### config.mk
export PLATFORM = ihp-sg13g2
export DESIGN_NAME = inj_stage
export DESIGN_NICKNAME = d
export VERILOG_FILES = /design/src/rtl/inj_stage_pkg.sv /design/src/rtl/inj_fifo.sv /design/src/rtl/inj_stage.sv
export SDC_FILE = /design/constraint.sdc
export NUM_CORES = 1
export LEC_CHECK = 0
export BUFFER_PORTS_ARGS = -buffer_cell sg13g2_buf_2
export CAP_MARGIN = 10
export CORE_UTILIZATION = 45
export CTS_BUF_LIST = sg13g2_buf_8
export CTS_CLUSTER_SIZE = 7
export DETAILED_ROUTE_END_ITERATION = 12
export HOLD_SLACK_MARGIN = 0.08
export PLACE_DENSITY_LB_ADDON = 0.25
export RECOVER_POWER = 50
export SKIP_LAST_GASP = 1
export SLEW_MARGIN = 20
export SYNTH_ARGS = -nofsm -noshare
export SYNTH_HDL_FRONTEND = slang
export SYNTH_SLANG_ARGS = --single-unit
### constraint.sdc
create_clock -name clk -period 1.5 [get_ports clk]
set_clock_uncertainty 0.1 [all_clocks]
set_input_delay 0 -clock clk [delete_from_list [all_inputs] [get_ports clk]]
set_output_delay 0 -clock clk [all_outputs]
set_load 0.005 [all_outputs]
### src/rtl/inj_stage_pkg.sv
// Shared types and helpers for the injection stage: flit type and idle-channel priority encoder.
`ifndef DATA_WIDTH_XBAR
`define DATA_WIDTH_XBAR 8
`endif
`ifndef NUM_PORT
`define NUM_PORT 5
`endif

package inj_stage_pkg;

  localparam int unsigned NUM_LINK = 4;
  localparam int unsigned FLIT_W   = `DATA_WIDTH_XBAR;

  typedef logic [FLIT_W-1:0] flit_t;

  typedef struct packed {
    logic       found;
    logic [1:0] idx;
  } chan_sel_t;

  // Lowest-index idle channel wins; scanning downward lets the last hit be the lowest.
  function automatic chan_sel_t first_idle(input logic [NUM_LINK-1:0] valid);
    chan_sel_t s;
    logic [NUM_LINK-1:0] idle;
    s.found = 1'b0;
    s.idx   = '0;
    idle    = ~valid;
    for (int unsigned k = NUM_LINK; k > 0; k--) begin
      if (idle[k-1]) begin
        s.found = 1'b1;
        s.idx   = 2'(k-1);
      end
    end
    return s;
  endfunction

endpackage

### src/rtl/inj_fifo.sv
// Injection FIFO: power-of-two depth, pointers wrap naturally, occupancy counter drives full/empty.
module inj_fifo
  import inj_stage_pkg::*;
#(
  parameter int unsigned DEPTH = 4
) (
  input  logic                     clk,
  input  logic                     reset,
  input  logic                     push,
  input  logic                     pop,
  input  flit_t                    wdata,
  output flit_t                    rdata,
  output logic                     full,
  output logic                     empty,
  output logic [$clog2(DEPTH):0]   count
);

  localparam int unsigned AW = $clog2(DEPTH);

  flit_t          mem [DEPTH];
  logic [AW-1:0]  wr_ptr;
  logic [AW-1:0]  rd_ptr;
  logic [AW:0]    cnt;
  logic           do_push;
  logic           do_pop;

  assign full    = (cnt == (AW+1)'(DEPTH));
  assign empty   = (cnt == '0);
  assign count   = cnt;
  assign rdata   = mem[rd_ptr];
  assign do_push = push && !full;
  assign do_pop  = pop && !empty;

  always_ff @(posedge clk) begin
    if (do_push) mem[wr_ptr] <= wdata;
  end

  always_ff @(posedge clk) begin
    if (reset) begin
      wr_ptr <= '0;
      rd_ptr <= '0;
      cnt    <= '0;
    end else begin
      if (do_push) wr_ptr <= wr_ptr + 1'b1;
      if (do_pop)  rd_ptr <= rd_ptr + 1'b1;
      case ({do_push, do_pop})
        2'b10:   cnt <= cnt + 1'b1;
        2'b01:   cnt <= cnt - 1'b1;
        default: cnt <= cnt;
      endcase
    end
  end

endmodule

### src/rtl/inj_stage.sv
// Link register stage that slots locally injected flits into idle link channels,
// with a starvation monitor for the injection queue.
module inj_stage
  import inj_stage_pkg::*;
#(
  parameter int unsigned INJ_DEPTH    = 4,
  parameter int unsigned STARVE_LIMIT = 15
) (
  input  logic                         clk,
  input  logic                         reset,
  input  logic [`DATA_WIDTH_XBAR-1:0]  in_0,
  input  logic [`DATA_WIDTH_XBAR-1:0]  in_1,
  input  logic [`DATA_WIDTH_XBAR-1:0]  in_2,
  input  logic [`DATA_WIDTH_XBAR-1:0]  in_3,
  input  logic [3:0]                   in_valid,
  input  logic [`DATA_WIDTH_XBAR-1:0]  inj_flit,
  input  logic                         inj_valid,
  output logic                         inj_ready,
  output logic [`DATA_WIDTH_XBAR-1:0]  out_0,
  output logic [`DATA_WIDTH_XBAR-1:0]  out_1,
  output logic [`DATA_WIDTH_XBAR-1:0]  out_2,
  output logic [`DATA_WIDTH_XBAR-1:0]  out_3,
  output logic [3:0]                   out_valid,
  output logic [$clog2(INJ_DEPTH):0]   inj_count,
  output logic                         starve
);

  localparam logic [7:0] LIMIT8 = 8'(STARVE_LIMIT);

  flit_t      link_in  [NUM_LINK];
  flit_t      out_q    [NUM_LINK];
  flit_t      out_nxt  [NUM_LINK];
  logic [3:0] vld_q;
  logic [3:0] vld_nxt;
  flit_t      head;
  logic       fifo_full;
  logic       fifo_empty;
  chan_sel_t  sel;
  logic       inject;
  logic [7:0] starve_cnt;
  logic [7:0] starve_nxt;
  logic       starve_q;

  assign link_in[0] = in_0;
  assign link_in[1] = in_1;
  assign link_in[2] = in_2;
  assign link_in[3] = in_3;

  assign sel       = first_idle(in_valid);
  assign inject    = sel.found && !fifo_empty;
  assign inj_ready = !fifo_full;

  inj_fifo #(
    .DEPTH (INJ_DEPTH)
  ) u_fifo (
    .clk   (clk),
    .reset (reset),
    .push  (inj_valid),
    .pop   (inject),
    .wdata (inj_flit),
    .rdata (head),
    .full  (fifo_full),
    .empty (fifo_empty),
    .count (inj_count)
  );

  always_comb begin
    for (int unsigned k = 0; k < NUM_LINK; k++) begin
      out_nxt[k] = '0;
      vld_nxt[k] = 1'b0;
      if (in_valid[k]) begin
        out_nxt[k] = link_in[k];
        vld_nxt[k] = 1'b1;
      end else if (inject && (sel.idx == 2'(k))) begin
        out_nxt[k] = head;
        vld_nxt[k] = 1'b1;
      end
    end
  end

  always_comb begin
    starve_nxt = starve_cnt;
    if (inject || fifo_empty) begin
      starve_nxt = '0;
    end else if (&in_valid && (starve_cnt < LIMIT8)) begin
      starve_nxt = starve_cnt + 8'd1;
    end
  end

  always_ff @(posedge clk) begin
    if (reset) begin
      for (int unsigned k = 0; k < NUM_LINK; k++) out_q[k] <= '0;
      vld_q      <= '0;
      starve_cnt <= '0;
      starve_q   <= 1'b0;
    end else begin
      for (int unsigned k = 0; k < NUM_LINK; k++) out_q[k] <= out_nxt[k];
      vld_q      <= vld_nxt;
      starve_cnt <= starve_nxt;
      starve_q   <= (starve_nxt == LIMIT8);
    end
  end

  assign out_0     = out_q[0];
  assign out_1     = out_q[1];
  assign out_2     = out_q[2];
  assign out_3     = out_q[3];
  assign out_valid = vld_q;
  assign starve    = starve_q;

endmodule

==> Flow_metrics.wiki, run 1 <==
{| class="wikitable"
! Metric !! Value
|-
| Complex-gate fraction of the synthesized area || 0.0810
|-
| Path category of the worst min-delay check || reg -> reg
|-
| Total placed cells including tap cells || 466
|-
| Fraction of the yosys area taken by sequential cells || 0.634
|-
| Share of total power in combinational logic || 0.105
|-
| Signal arrival time at the worst endpoint || 1370 ps
|-
| Max-fanout violation count || 1
|-
| Maximum number of pins on one net before global-route repair || 17
|-
| Final cell count without fillers || 542
|-
| Final-report setup violation count || 0
|-
| Buffer count from post-CTS setup fixing || 0
|-
| Yosys warnings || 1
|-
| Internal power component || 4.71 mW
|-
| Overall Global Routing Usage || 0.0744
|-
| Chip width || 156 um
|-
| Rel. slew slack || 0.830
|-
| Number of port buffers || 87
|-
| Number of filler cells placed in the layout || 681
|-
| Full die area || 24500 sq um
|-
| Fraction of the cycle the final worst path needs || 0.921
|-
| Number of global-route vias before repair || 2994
|-
| Largest vdd supply drop || 8560 uV
|-
| Power spent charging and discharging nets || 0.941 mW
|-
| Mux cell area share after synthesis || 0.133
|-
| Final Routed Wirelength || 13000 um
|-
| Ratio of routed vias to standard cells || 5.32
|-
| Switch share || 0.166
|-
| Top_reg_cell synth || dfrbpq_1
|-
| Length of routed Metal3 wiring || 5350 um
|-
| Final period demand of the worst path || 1380 ps
|-
| Fraction of synthesized cell area in xor and xnor cells || 0.00656
|-
| Setup tns final || 0 ps
|-
| DR DRC count || 0
|-
| Transition time at the pin with the least slew margin || 426 ps
|-
| Via total after detailed routing || 2883
|-
| Wire length of the first global-routing pass || 20200 um
|-
| Yosys cell types || 30
|-
| Antenna Violating Nets Remaining || 0
|-
| Startpoint-to-endpoint class of the critical path || in -> reg
|-
| Total power divided by cell area || 612 nW/um^2
|-
| Iteration-0 DRC count of the detailed router || 149
|-
| Insertion delay of the later-clocked pin in the worst-skew pair || 230 ps
|-
| Count of boundary I/O pins || 88
|-
| Run status || complete, but fails checks
|-
| H-Tree Level Count || 4
|-
| Max Buffers Root-to-Sink || 2
|-
| Leakage power || 371 nW
|-
| Largest family of logic cells by synthesized area || multiplexers
|-
| Tapcell count || 0
|-
| Placed wire-length estimate || 9810 um
|-
| Register bit total from synthesis || 86
|-
| Number of antenna cells inserted || 0
|-
| GRT overflow || 0
|-
| Final Hold Vio Count || 0
|-
| Critical path required time || 1490 ps
|-
| Type of element launching the critical path || primary input
|-
| Dpl cell area || 8070 sq um
|-
| Clock edge transition at the registers on the reported setup and hold paths || 30 ps
|-
| Max frequency || 0.724 GHz
|-
| Maximum fanout encountered on the critical timing path || 7
|-
| Category of the worst setup path capture point || flip-flop
|-
| Sequential cell area || 4210 sq um
|-
| Detailed-routed wire length on Metal4 || 399 um
|-
| Simple-gate share of the synthesized area || 0.113
|-
| Post-Syn Instances || 291
|-
| Final net count || 581
|-
| Clock tree from TritonCTS || built
|-
| Fraction of final layout cells sized beyond drive strength 1 || 0.133
|-
| Area occupied by multi-input gates || 2220 sq um
|-
| Starting density of the core || 0.469
|-
| Sinks on Clock Net || 86
|-
| Number of antenna violations at the first check in global routing || 0
|-
| Netlist area before placement || 6640 sq um
|-
| Relative contribution of sequential cells to total power || 0.641
|-
| Layout overhead on the synthesized area || 39.1%
|-
| Final-report max-slew violation count || 0
|-
| Post-route design area || 9240 sq um
|-
| Clock network fraction of design power || 0.254
|-
| TritonRoute pass-1 iters || 4
|-
| Final estimated routing congestion in global placement || 0.455
|-
| Length of routed wiring on Metal2 || 7230 um
|-
| Vertical die dimension || 156 um
|-
| Std-Cell Core Area || 14200 sq um
|-
| RSZ-0062 raised after global routing || no
|-
| Violations in the final reports || fanout limit
|-
| Average instance area after synthesis || 22.8 sq um
|-
| Reported max-cap violation count || 0
|-
| Clock root buffer || buf_8
|-
| TritonCTS Buffers || 17
|-
| Wire length per cell || 23.9 um
|-
| Number of rows created at floorplan || 31
|}
flip-flops by register name, indices dropped and copies added, names as in the netlist, named ones only:
register,cells
starve,1
out_valid,4
out_q,32
starve_cnt,8
u_fifo.count,3
u_fifo.wr_ptr,2
u_fifo.rd_ptr,2
u_fifo.mem,32
power groups by stage:
| stage | logic (mW) | registers, mW | clock network, mW |
|---|---|---|---|
| after detailed placement | 0.527 | 3.66 | 0 |
| after CTS | 0.608 | 3.63 | 1.46 |
| after global placement | 0.515 | 3.65 | 0 |
| after global routing | 0.662 | 3.65 | 1.54 |
| after floorplan | 0.363 | 3.61 | 0 |
| final | 0.595 | 3.62 | 1.43 |
worst max-delay path, stage by stage:
cell	delay [ps]
dlygate4sd3_1	350
buf_1	150
nand4_1	150
buf_1	170
dlygate4sd3_1	430
nor4_1	130
stage by stage:
stage | total power, mW | setup slack (ps) | hold WS (ps) | utilization
after floorplan | 3.98 | 320 | 10.8 | -
after global placement | 4.16 | 200 | 75.6 | 0.569
after detailed placement | 4.18 | 136 | 83.2 | 0.569
after CTS | 5.69 | 124 | 189 | 0.658
after global routing | 5.86 | 36.3 | 197 | 0.652
final | 5.65 | 119 | 187 | 0.652
placed cells by master, fill, tap and decap left out:
cell type      instances
nand2_1                7
dlygate4sd3_1         49
mux2_1                32
nor2_1                36
and3_1                 2
nor3_2                 4
a21o_1                 2
nor4_2                 3
nand3_1                8
nand4_1                3
buf_8                 17
dfrbpq_1              86
and2_1                 4
nor3_1                 5
or3_1                  1
nor4_1                 1
xor2_1                 1
xnor2_1                2
buf_2                 48
tiehi                 86
inv_1                 26
buf_1                 56
or4_1                  1
and4_1                 2
nor2b_1                3
a22oi_1               32
a21oi_1                8
o21ai_1                7
mux4_1                 8
a221oi_1               2
cell type report:
class,instances,share of cell area
sequential,86,0.456
tie,86,0.0676
clock inverter,10,0.00589
multi-input combinational,174,0.240
timing repair buffer,153,0.178
inverter,16,0.00943
clock buffer,17,0.0434
routing by layer:
layer	part of all wire	GRT usage	vias to the layer above
Metal1	-	-	1540
Metal2	0.56	0.199	1274
Metal3	0.41	0.107	69
Metal4	0.031	0.00243	0
Metal5	0	0	-
cell usage after synthesis (all sizes together) (2+ instances only):
library cell,number,area share
dfrbpq,86,0.63
nand4,3,0.0049
nor2,36,0.039
and3,2,0.0038
nand2,7,0.0076
mux2,32,0.087
o21ai,7,0.0096
buf,14,0.017
inv,16,0.013
and4,2,0.0044
a21oi,8,0.011
nor4,4,0.011
nor2b,3,0.0046
a21o,2,0.0038
nand3,8,0.011
and2,4,0.0055
nor3,9,0.017
mux4,8,0.046
xnor2,2,0.0044
a221oi,2,0.0044
a22oi,32,0.052
what timing repair did:
item,4_1_cts,5_1_grt
resized for setup,0,0
hold buffers,49,0
hold endpoints to repair,83,0
endpoints found under the setup margin,0,0
kinds of logic (layout without fill, tap and decap cells):
logic type | after synthesis | in the layout
buffers and inverters | 30 | 196
multiplexers | 40 | 40
AO/OA/AOI/OAI | 51 | 51
flip-flops | 86 | 86
XOR/XNOR | 3 | 3
AND/OR/NAND/NOR | 80 | 80
other | 1 | 86
path summary, 6_finish.rpt:
path	startpoint	to	slack, ps	cells after the start
setup / recovery	in_valid[0]	starve_cnt[0]$_SDFF_PP0_	120	6
hold / removal	starve_cnt[4]$_SDFF_PP0_	starve_cnt[4]$_SDFF_PP0_	190	1
setup reg to reg	u_fifo.count[2]$_SDFFE_PP0P_	u_fifo.mem[3][5]$_DFFE_PP_	120	5
hold reg to reg	starve_cnt[4]$_SDFF_PP0_	starve_cnt[4]$_SDFF_PP0_	190	1
Note: power is estimated with default switching activity, not from simulation.
==> run 2: changes to the inputs <==
==> constraint.sdc (replaced) <==
create_clock -name clk -period 1.5 [get_ports clk]
set_clock_uncertainty 0.1 [all_clocks]
set_input_delay 0.075 -clock clk [delete_from_list [all_inputs] [get_ports clk]]
set_output_delay 0.075 -clock clk [all_outputs]
set_load 0.005 [all_outputs]
==> run 2 against run 1 <==
- the flow still finishes with violations (fanout limit)
- utilization shrank 0.23 points
- sequential power is essentially flat
- clock power is essentially flat
- largest cell class unchanged
- combinational power is essentially flat
- global-route usage grew 0.15 points
==> Flow_metrics.wiki, run 2 (synthesized netlist as in run 1, its figures left out) <==
{| class="wikitable"
! Metric !! Value
|-
| Run status || complete, but fails checks
|-
| Violations in the final reports || fanout limit
|-
| Leakage power || 369 nW (-0.73%)
|-
| Number of filler cells placed in the layout || 704 (+3.4%)
|-
| Vertical die dimension || 156 um (unchanged)
|-
| Largest registers ranked by flip-flop count || out_q (32), u_fifo.mem (32), starve_cnt (8)
|-
| Number of antenna cells inserted || 0 (unchanged)
|-
| Sinks on Clock Net || 86 (unchanged)
|-
| Startpoint-to-endpoint class of the critical path || reg -> reg
|-
| Largest vdd supply drop || 6020 uV (-30%)
|-
| Number of port buffers || 87 (unchanged)
|-
| Cell breakdown of the critical path || buf_1 -> nor2b_1 -> a21o_1 -> nor3_2 -> buf_1 -> mux2_1
|-
| Slowest library cell on the worst path || buf_1
|-
| Final net count || 580 (-0.17%)
|-
| Path category of the worst min-delay check || reg -> reg
|-
| Post-route setup slack || 131 ps (+11.7 ps)
|-
| Maximum number of pins on one net before global-route repair || 17 (unchanged)
|-
| Max Buffers Root-to-Sink || 2 (unchanged)
|-
| Std-Cell Core Area || 14200 sq um (unchanged)
|-
| # resized after CTS || 0 (unchanged)
|-
| Number of global-route vias before repair || 3073 (+2.6%)
|-
| TritonRoute pass-1 iters || 4 (unchanged)
|-
| Chip width || 156 um (unchanged)
|-
| TritonCTS Buffers || 17 (unchanged)
|-
| CP most frequent cell || buf_1
|-
| Via total after detailed routing || 2924 (+1.4%)
|-
| Leading cell types in the layout, fill and taps excluded || 86 x dfrbpq_1, 86 x tiehi, 57 x buf_1
|-
| Highest cell delay on the worst timing path || 230 ps (-200 ps)
|-
| Max-fanout violation count || 1 (unchanged)
|-
| Reported max-cap violation count || 0 (unchanged)
|-
| Rel. slew slack || 0.776 (-0.0543)
|-
| Clock edge transition at the registers on the reported setup and hold paths || 30 ps (about the same)
|-
| Sequential cell area || 4210 sq um (unchanged)
|-
| Post-layout utilization of the core || 0.650 (-0.00230)
|-
| Post-route design area || 9210 sq um (-0.35%)
|-
| Final-report setup violation count || 0 (unchanged)
|-
| Final Routed Wirelength || 13100 um (+1.1%)
|-
| RSZ-0062 raised after global routing || no
|-
| Maximum fanout encountered on the critical timing path || 8 (+1)
|-
| Category of the worst setup path capture point || flip-flop
|-
| Dpl cell area || 8070 sq um (about the same)
|-
| Tapcell count || 0 (unchanged)
|-
| Clock root buffer || buf_8
|-
| Type of element launching the critical path || flip-flop
|-
| Wire length of the first global-routing pass || 20700 um (+2.2%)
|-
| Final Hold Vio Count || 0 (unchanged)
|-
| Worst Path Buf+Inv || 2 (-2)
|-
| Full die area || 24500 sq um (unchanged)
|-
| Transition time at the pin with the least slew margin || 562 ps (+136 ps)
|-
| Count of boundary I/O pins || 88 (unchanged)
|-
| Antenna Violating Nets Remaining || 0 (unchanged)
|-
| Starting density of the core || 0.469 (unchanged)
|-
| Final period demand of the worst path || 1370 ps (-11.7 ps)
|-
| Post-Place Setup Slack || 169 ps (+33.0 ps)
|-
| Internal reg-to-reg setup slack || 130 ps (about the same)
|-
| Number of antenna violations at the first check in global routing || 0 (unchanged)
|-
| Layout overhead on the synthesized area || 38.6%
|-
| Insertion delay of the later-clocked pin in the worst-skew pair || 230 ps (about the same)
|-
| Fraction of final layout cells sized beyond drive strength 1 || 0.131 (-0.00160)
|-
| Placed wire-length estimate || 9880 um (+0.68%)
|-
| Overall Global Routing Usage || 0.0760 (+0.00152)
|-
| DR DRC count || 0 (unchanged)
|-
| Area occupied by multi-input gates || 2210 sq um (-0.33%)
|-
| Clock tree from TritonCTS || built
|-
| Setup tns final || 0 ps (unchanged)
|-
| Iteration-0 DRC count of the detailed router || 220 (+48%)
|-
| Final estimated routing congestion in global placement || 0.454 (-0.11%)
|-
| GRT overflow || 0 (unchanged)
|-
| Critical path required time || 1510 ps (+20 ps)
|-
| Total power divided by cell area || 613 nW/um^2 (+0.17%)
|-
| Dominant delay contributor by cell family on the critical path || buffers and inverters
|-
| Number of rows created at floorplan || 31 (unchanged)
|-
| Final-report max-slew violation count || 0 (unchanged)
|-
| Wire length per cell || 24.2 um (+1.2%)
|-
| Max frequency || 0.730 GHz (+0.86%)
|-
| Signal arrival time at the worst endpoint || 1380 ps (about the same)
|-
| Fraction of the cycle the final worst path needs || 0.913 (-0.00782)
|-
| Ratio of routed vias to standard cells || 5.40 (+1.6%)
|-
| H-Tree Level Count || 4 (unchanged)
|}
## run 2: cell types whose count changed in the layout (fill, tap and decap cells not counted), sizes merged
cell	previous run	this run
dlygate4sd3	49	47
buf	121	122
## run 2: final cells by class
type,instances,area share
clock buffer,17,0.0436
clock inverter,10,0.00591
inverter,16,0.00946
multi-input combinational,174,0.240
sequential,86,0.458
tie,86,0.0678
timing repair buffer,152,0.176
## run 2: what timing repair did
action                                 in CTS  in global routing
setup endpoints to repair                   0                  0
setup buffers                               0                  0
hold buffers                               47                  0
endpoints found under the hold margin      76                  0
## run 2: report_power, final
part	internal (mW)	switching [mW]
combinational	0.349	0.247
sequential	3.52	0.104
clock	0.844	0.581
total	4.71	0.933
## run 2: metal layers
layer | GRT usage | routed length [um]
Metal3 | 0.112 | 5540
Metal4 | 0.00243 | 417
Metal2 | 0.200 | 7160
Metal5 | 0 | 0
## run 2: final timing paths
path	from	end	cells after the start
worst min-delay path	starve_cnt[7]$_SDFF_PP0_	starve_cnt[7]$_SDFF_PP0_	1
worst min register to register	starve_cnt[7]$_SDFF_PP0_	starve_cnt[7]$_SDFF_PP0_	1
worst max register to register	u_fifo.count[0]$_SDFFE_PP0P_	u_fifo.mem[0][7]$_DFFE_PP_	6
worst max-delay path	u_fifo.count[0]$_SDFFE_PP0P_	u_fifo.mem[0][7]$_DFFE_PP_	6
## run 2: per-stage QoR
step	power (mW)	instances	hold WS, ps
finish	5.64	541	194
global route	5.84	541	207
CTS	5.69	541	190
detailed placement	4.18	467	155
global placement	4.16	467	151
floorplan	3.98	376	85.8
==> run 3: changes to the inputs <==
Settings changed: GPL_TIMING_DRIVEN set to 0.
==> run 3 against run 2 <==
- the run still ends with fanout limit unresolved
- power up 0.60%
- fmax down 1.6%
- clock power about the same
- critical path depth down 1
- sequential power about the same
- via count up 1.5%
- critical path type unchanged
- largest power group unchanged
- highest routed layer unchanged
==> Flow_metrics.wiki, run 3 (synthesized netlist as in run 1, its figures left out) <==
{| class="wikitable"
! Metric !! Value
|-
| Relative contribution of sequential cells to total power || 0.638 (-0.004)
|-
| Final net count || 586 (+1.0%)
|-
| Switch share || 0.170 (+0.00467)
|-
| DR DRC count || 0 (unchanged)
|-
| Maximum fanout encountered on the critical timing path || 8 (unchanged)
|-
| Clock network fraction of design power || 0.254 (about the same)
|-
| Type of element launching the critical path || flip-flop
|-
| Number of port buffers || 86 (-1.1%)
|-
| Number of antenna violations at the first check in global routing || 0 (unchanged)
|-
| Via total after detailed routing || 2967 (+1.5%)
|-
| Final Hold Vio Count || 0 (unchanged)
|-
| Chip width || 156 um (unchanged)
|-
| Wire length of the first global-routing pass || 21000 um (+1.7%)
|-
| Sinks on Clock Net || 86 (unchanged)
|-
| Fraction of the cycle the final worst path needs || 0.928 (+0.0147)
|-
| Clock tree from TritonCTS || built
|-
| Iteration-0 DRC count of the detailed router || 152 (-31%)
|-
| Length of routed Metal3 wiring || 5590 um (+0.85%)
|-
| Largest registers ranked by flip-flop count || out_q (32), u_fifo.mem (32), starve_cnt (8)
|-
| Layout overhead on the synthesized area || 39.9%
|-
| Run status || complete, but fails checks
|-
| Std-Cell Core Area || 14200 sq um (unchanged)
|-
| Signal arrival time at the worst endpoint || 1400 ps (+20 ps)
|-
| Clock edge transition at the registers on the reported setup and hold paths || 30 ps (about the same)
|-
| Length of routed wiring on Metal2 || 7560 um (+5.6%)
|-
| Share of total power in combinational logic || 0.108 (+0.002)
|-
| Final Routed Wirelength || 13600 um (+3.7%)
|-
| Insertion delay of the later-clocked pin in the worst-skew pair || 230 ps (about the same)
|-
| Max Buffers Root-to-Sink || 2 (unchanged)
|-
| Slowest library cell on the worst path || nor3_2
|-
| Cell breakdown of the critical path || inv_1 -> a21o_1 -> buf_4 -> nor3_2 -> mux2_1
|-
| Total power divided by cell area || 611 nW/um^2 (-0.31%)
|-
| Tapcell count || 0 (unchanged)
|-
| Leading cell types in the layout, fill and taps excluded || 86 x dfrbpq_1, 86 x tiehi, 62 x buf_1
|-
| Final period demand of the worst path || 1390 ps (+22.1 ps)
|-
| Area occupied by multi-input gates || 2220 sq um (+0.49%)
|-
| Reported max-cap violation count || 0 (unchanged)
|-
| Full die area || 24500 sq um (unchanged)
|-
| Fraction of final layout cells sized beyond drive strength 1 || 0.137 (+0.00587)
|-
| Final estimated routing congestion in global placement || 0.460 (+1.3%)
|-
| Antenna Violating Nets Remaining || 0 (unchanged)
|-
| Vertical die dimension || 156 um (unchanged)
|-
| Wire length per cell || 24.9 um (+2.6%)
|-
| Highest cell delay on the worst timing path || 340 ps (+110 ps)
|-
| Leakage power || 373 nW (+1.2%)
|-
| Maximum number of pins on one net before global-route repair || 17 (unchanged)
|-
| Internal power component || 4.71 mW (about the same)
|-
| # resized after CTS || 0 (unchanged)
|-
| Overall Global Routing Usage || 0.0775 (+0.00152)
|-
| Dpl cell area || 8100 sq um (+0.31%)
|-
| Number of global-route vias before repair || 3018 (-1.8%)
|-
| H-Tree Level Count || 4 (unchanged)
|-
| GRT overflow || 0 (unchanged)
|-
| Setup tns final || 0 ps (unchanged)
|-
| Starting density of the core || 0.469 (unchanged)
|-
| Clock root buffer || buf_8
|-
| Critical path required time || 1510 ps (about the same)
|-
| TritonRoute pass-1 iters || 4 (unchanged)
|-
| RSZ-0062 raised after global routing || no
|-
| Startpoint-to-endpoint class of the critical path || reg -> reg
|-
| Category of the worst setup path capture point || flip-flop
|-
| Number of antenna cells inserted || 0 (unchanged)
|-
| Number of rows created at floorplan || 31 (unchanged)
|-
| Placed wire-length estimate || 10200 um (+3.4%)
|-
| TritonCTS Buffers || 17 (unchanged)
|-
| Path category of the worst min-delay check || reg -> reg
|-
| Max frequency || 0.719 GHz (-1.6%)
|-
| Power spent charging and discharging nets || 0.965 mW (+3.4%)
|-
| Ratio of routed vias to standard cells || 5.42 (+0.36%)
|-
| Total design power || 5.68 mW (+0.60%)
|-
| Detailed-routed wire length on Metal4 || 455 um (+9.1%)
|-
| Final-report max-slew violation count || 0 (unchanged)
|-
| Violations in the final reports || fanout limit
|-
| Sequential cell area || 4210 sq um (unchanged)
|-
| Number of filler cells placed in the layout || 671 (-4.7%)
|-
| Rel. slew slack || 0.831 (+0.0553)
|-
| Largest vdd supply drop || 6630 uV (+10%)
|-
| Final-report setup violation count || 0 (unchanged)
|-
| Post-route design area || 9290 sq um (+0.91%)
|-
| Transition time at the pin with the least slew margin || 424 ps (-139 ps)
|-
| Count of boundary I/O pins || 88 (unchanged)
|-
| Max-fanout violation count || 1 (unchanged)
|}
run 3: power groups by stage:
| stage | combinational, mW | sequential [mW] | clock, mW |
|---|---|---|---|
| after CTS | 0.617 | 3.63 | 1.46 |
| after global routing | 0.676 | 3.65 | 1.55 |
| after floorplan | 0.363 | 3.61 | 0 |
| final | 0.611 | 3.62 | 1.44 |
| after detailed placement | 0.541 | 3.65 | 0 |
| after global placement | 0.518 | 3.64 | 0 |
run 3: final cells by class:
type,instances,area share
flip-flops and latches,86,0.454
multi-input cells,174,0.239
repair buffers,144,0.170
tie cells,86,0.0672
clock buffers,17,0.0432
plain buffers,14,0.0121
inverters,16,0.00937
clock inverters,10,0.00586
run 3: path summary, 6_finish.rpt:
path	from	end	slack, ps	cells after the start
max	u_fifo.count[1]$_SDFFE_PP0P_	u_fifo.mem[2][4]$_DFFE_PP_	110	5
min	starve_cnt[7]$_SDFF_PP0_	starve_cnt[7]$_SDFF_PP0_	180	1
max reg2reg	u_fifo.count[1]$_SDFFE_PP0P_	u_fifo.mem[2][4]$_DFFE_PP_	110	5
min reg2reg	starve_cnt[7]$_SDFF_PP0_	starve_cnt[7]$_SDFF_PP0_	180	1
run 3: routing by layer:
metal,vias up,part of all wire,GRT usage
Metal5,-,0,0
Metal4,0,0.033,0
Metal3,83,0.41,0.113
Metal2,1334,0.56,0.208
Metal1,1550,-,-
run 3: timing repair:
action,4_1_cts,5_1_grt
endpoints found under the hold margin,69,0
hold buffers,46,0
setup buffers,0,4
setup endpoints to repair,0,24
run 3: per-stage QoR:
stage | util | cells | hold WS (ps) | setup slack, ps
6_report | 0.655 | 547 | 183 | 109
5_1_grt | 0.655 | 547 | 195 | 8.07
4_1_cts | 0.656 | 543 | 186 | 51.2
3_5_place_dp | 0.571 | 470 | 155 | 63.2
3_3_place_gp | 0.567 | 462 | 155 | 116
2_1_floorplan | - | 376 | 85.8 | 320
run 3: worst max-delay path, delay by kind of cell, from the launching register on:
family          cells  cell delay (ps)
compound gates      1              130
buf+inv             2              210
flops               1              250
mux                 1              250
simple gates        1              340
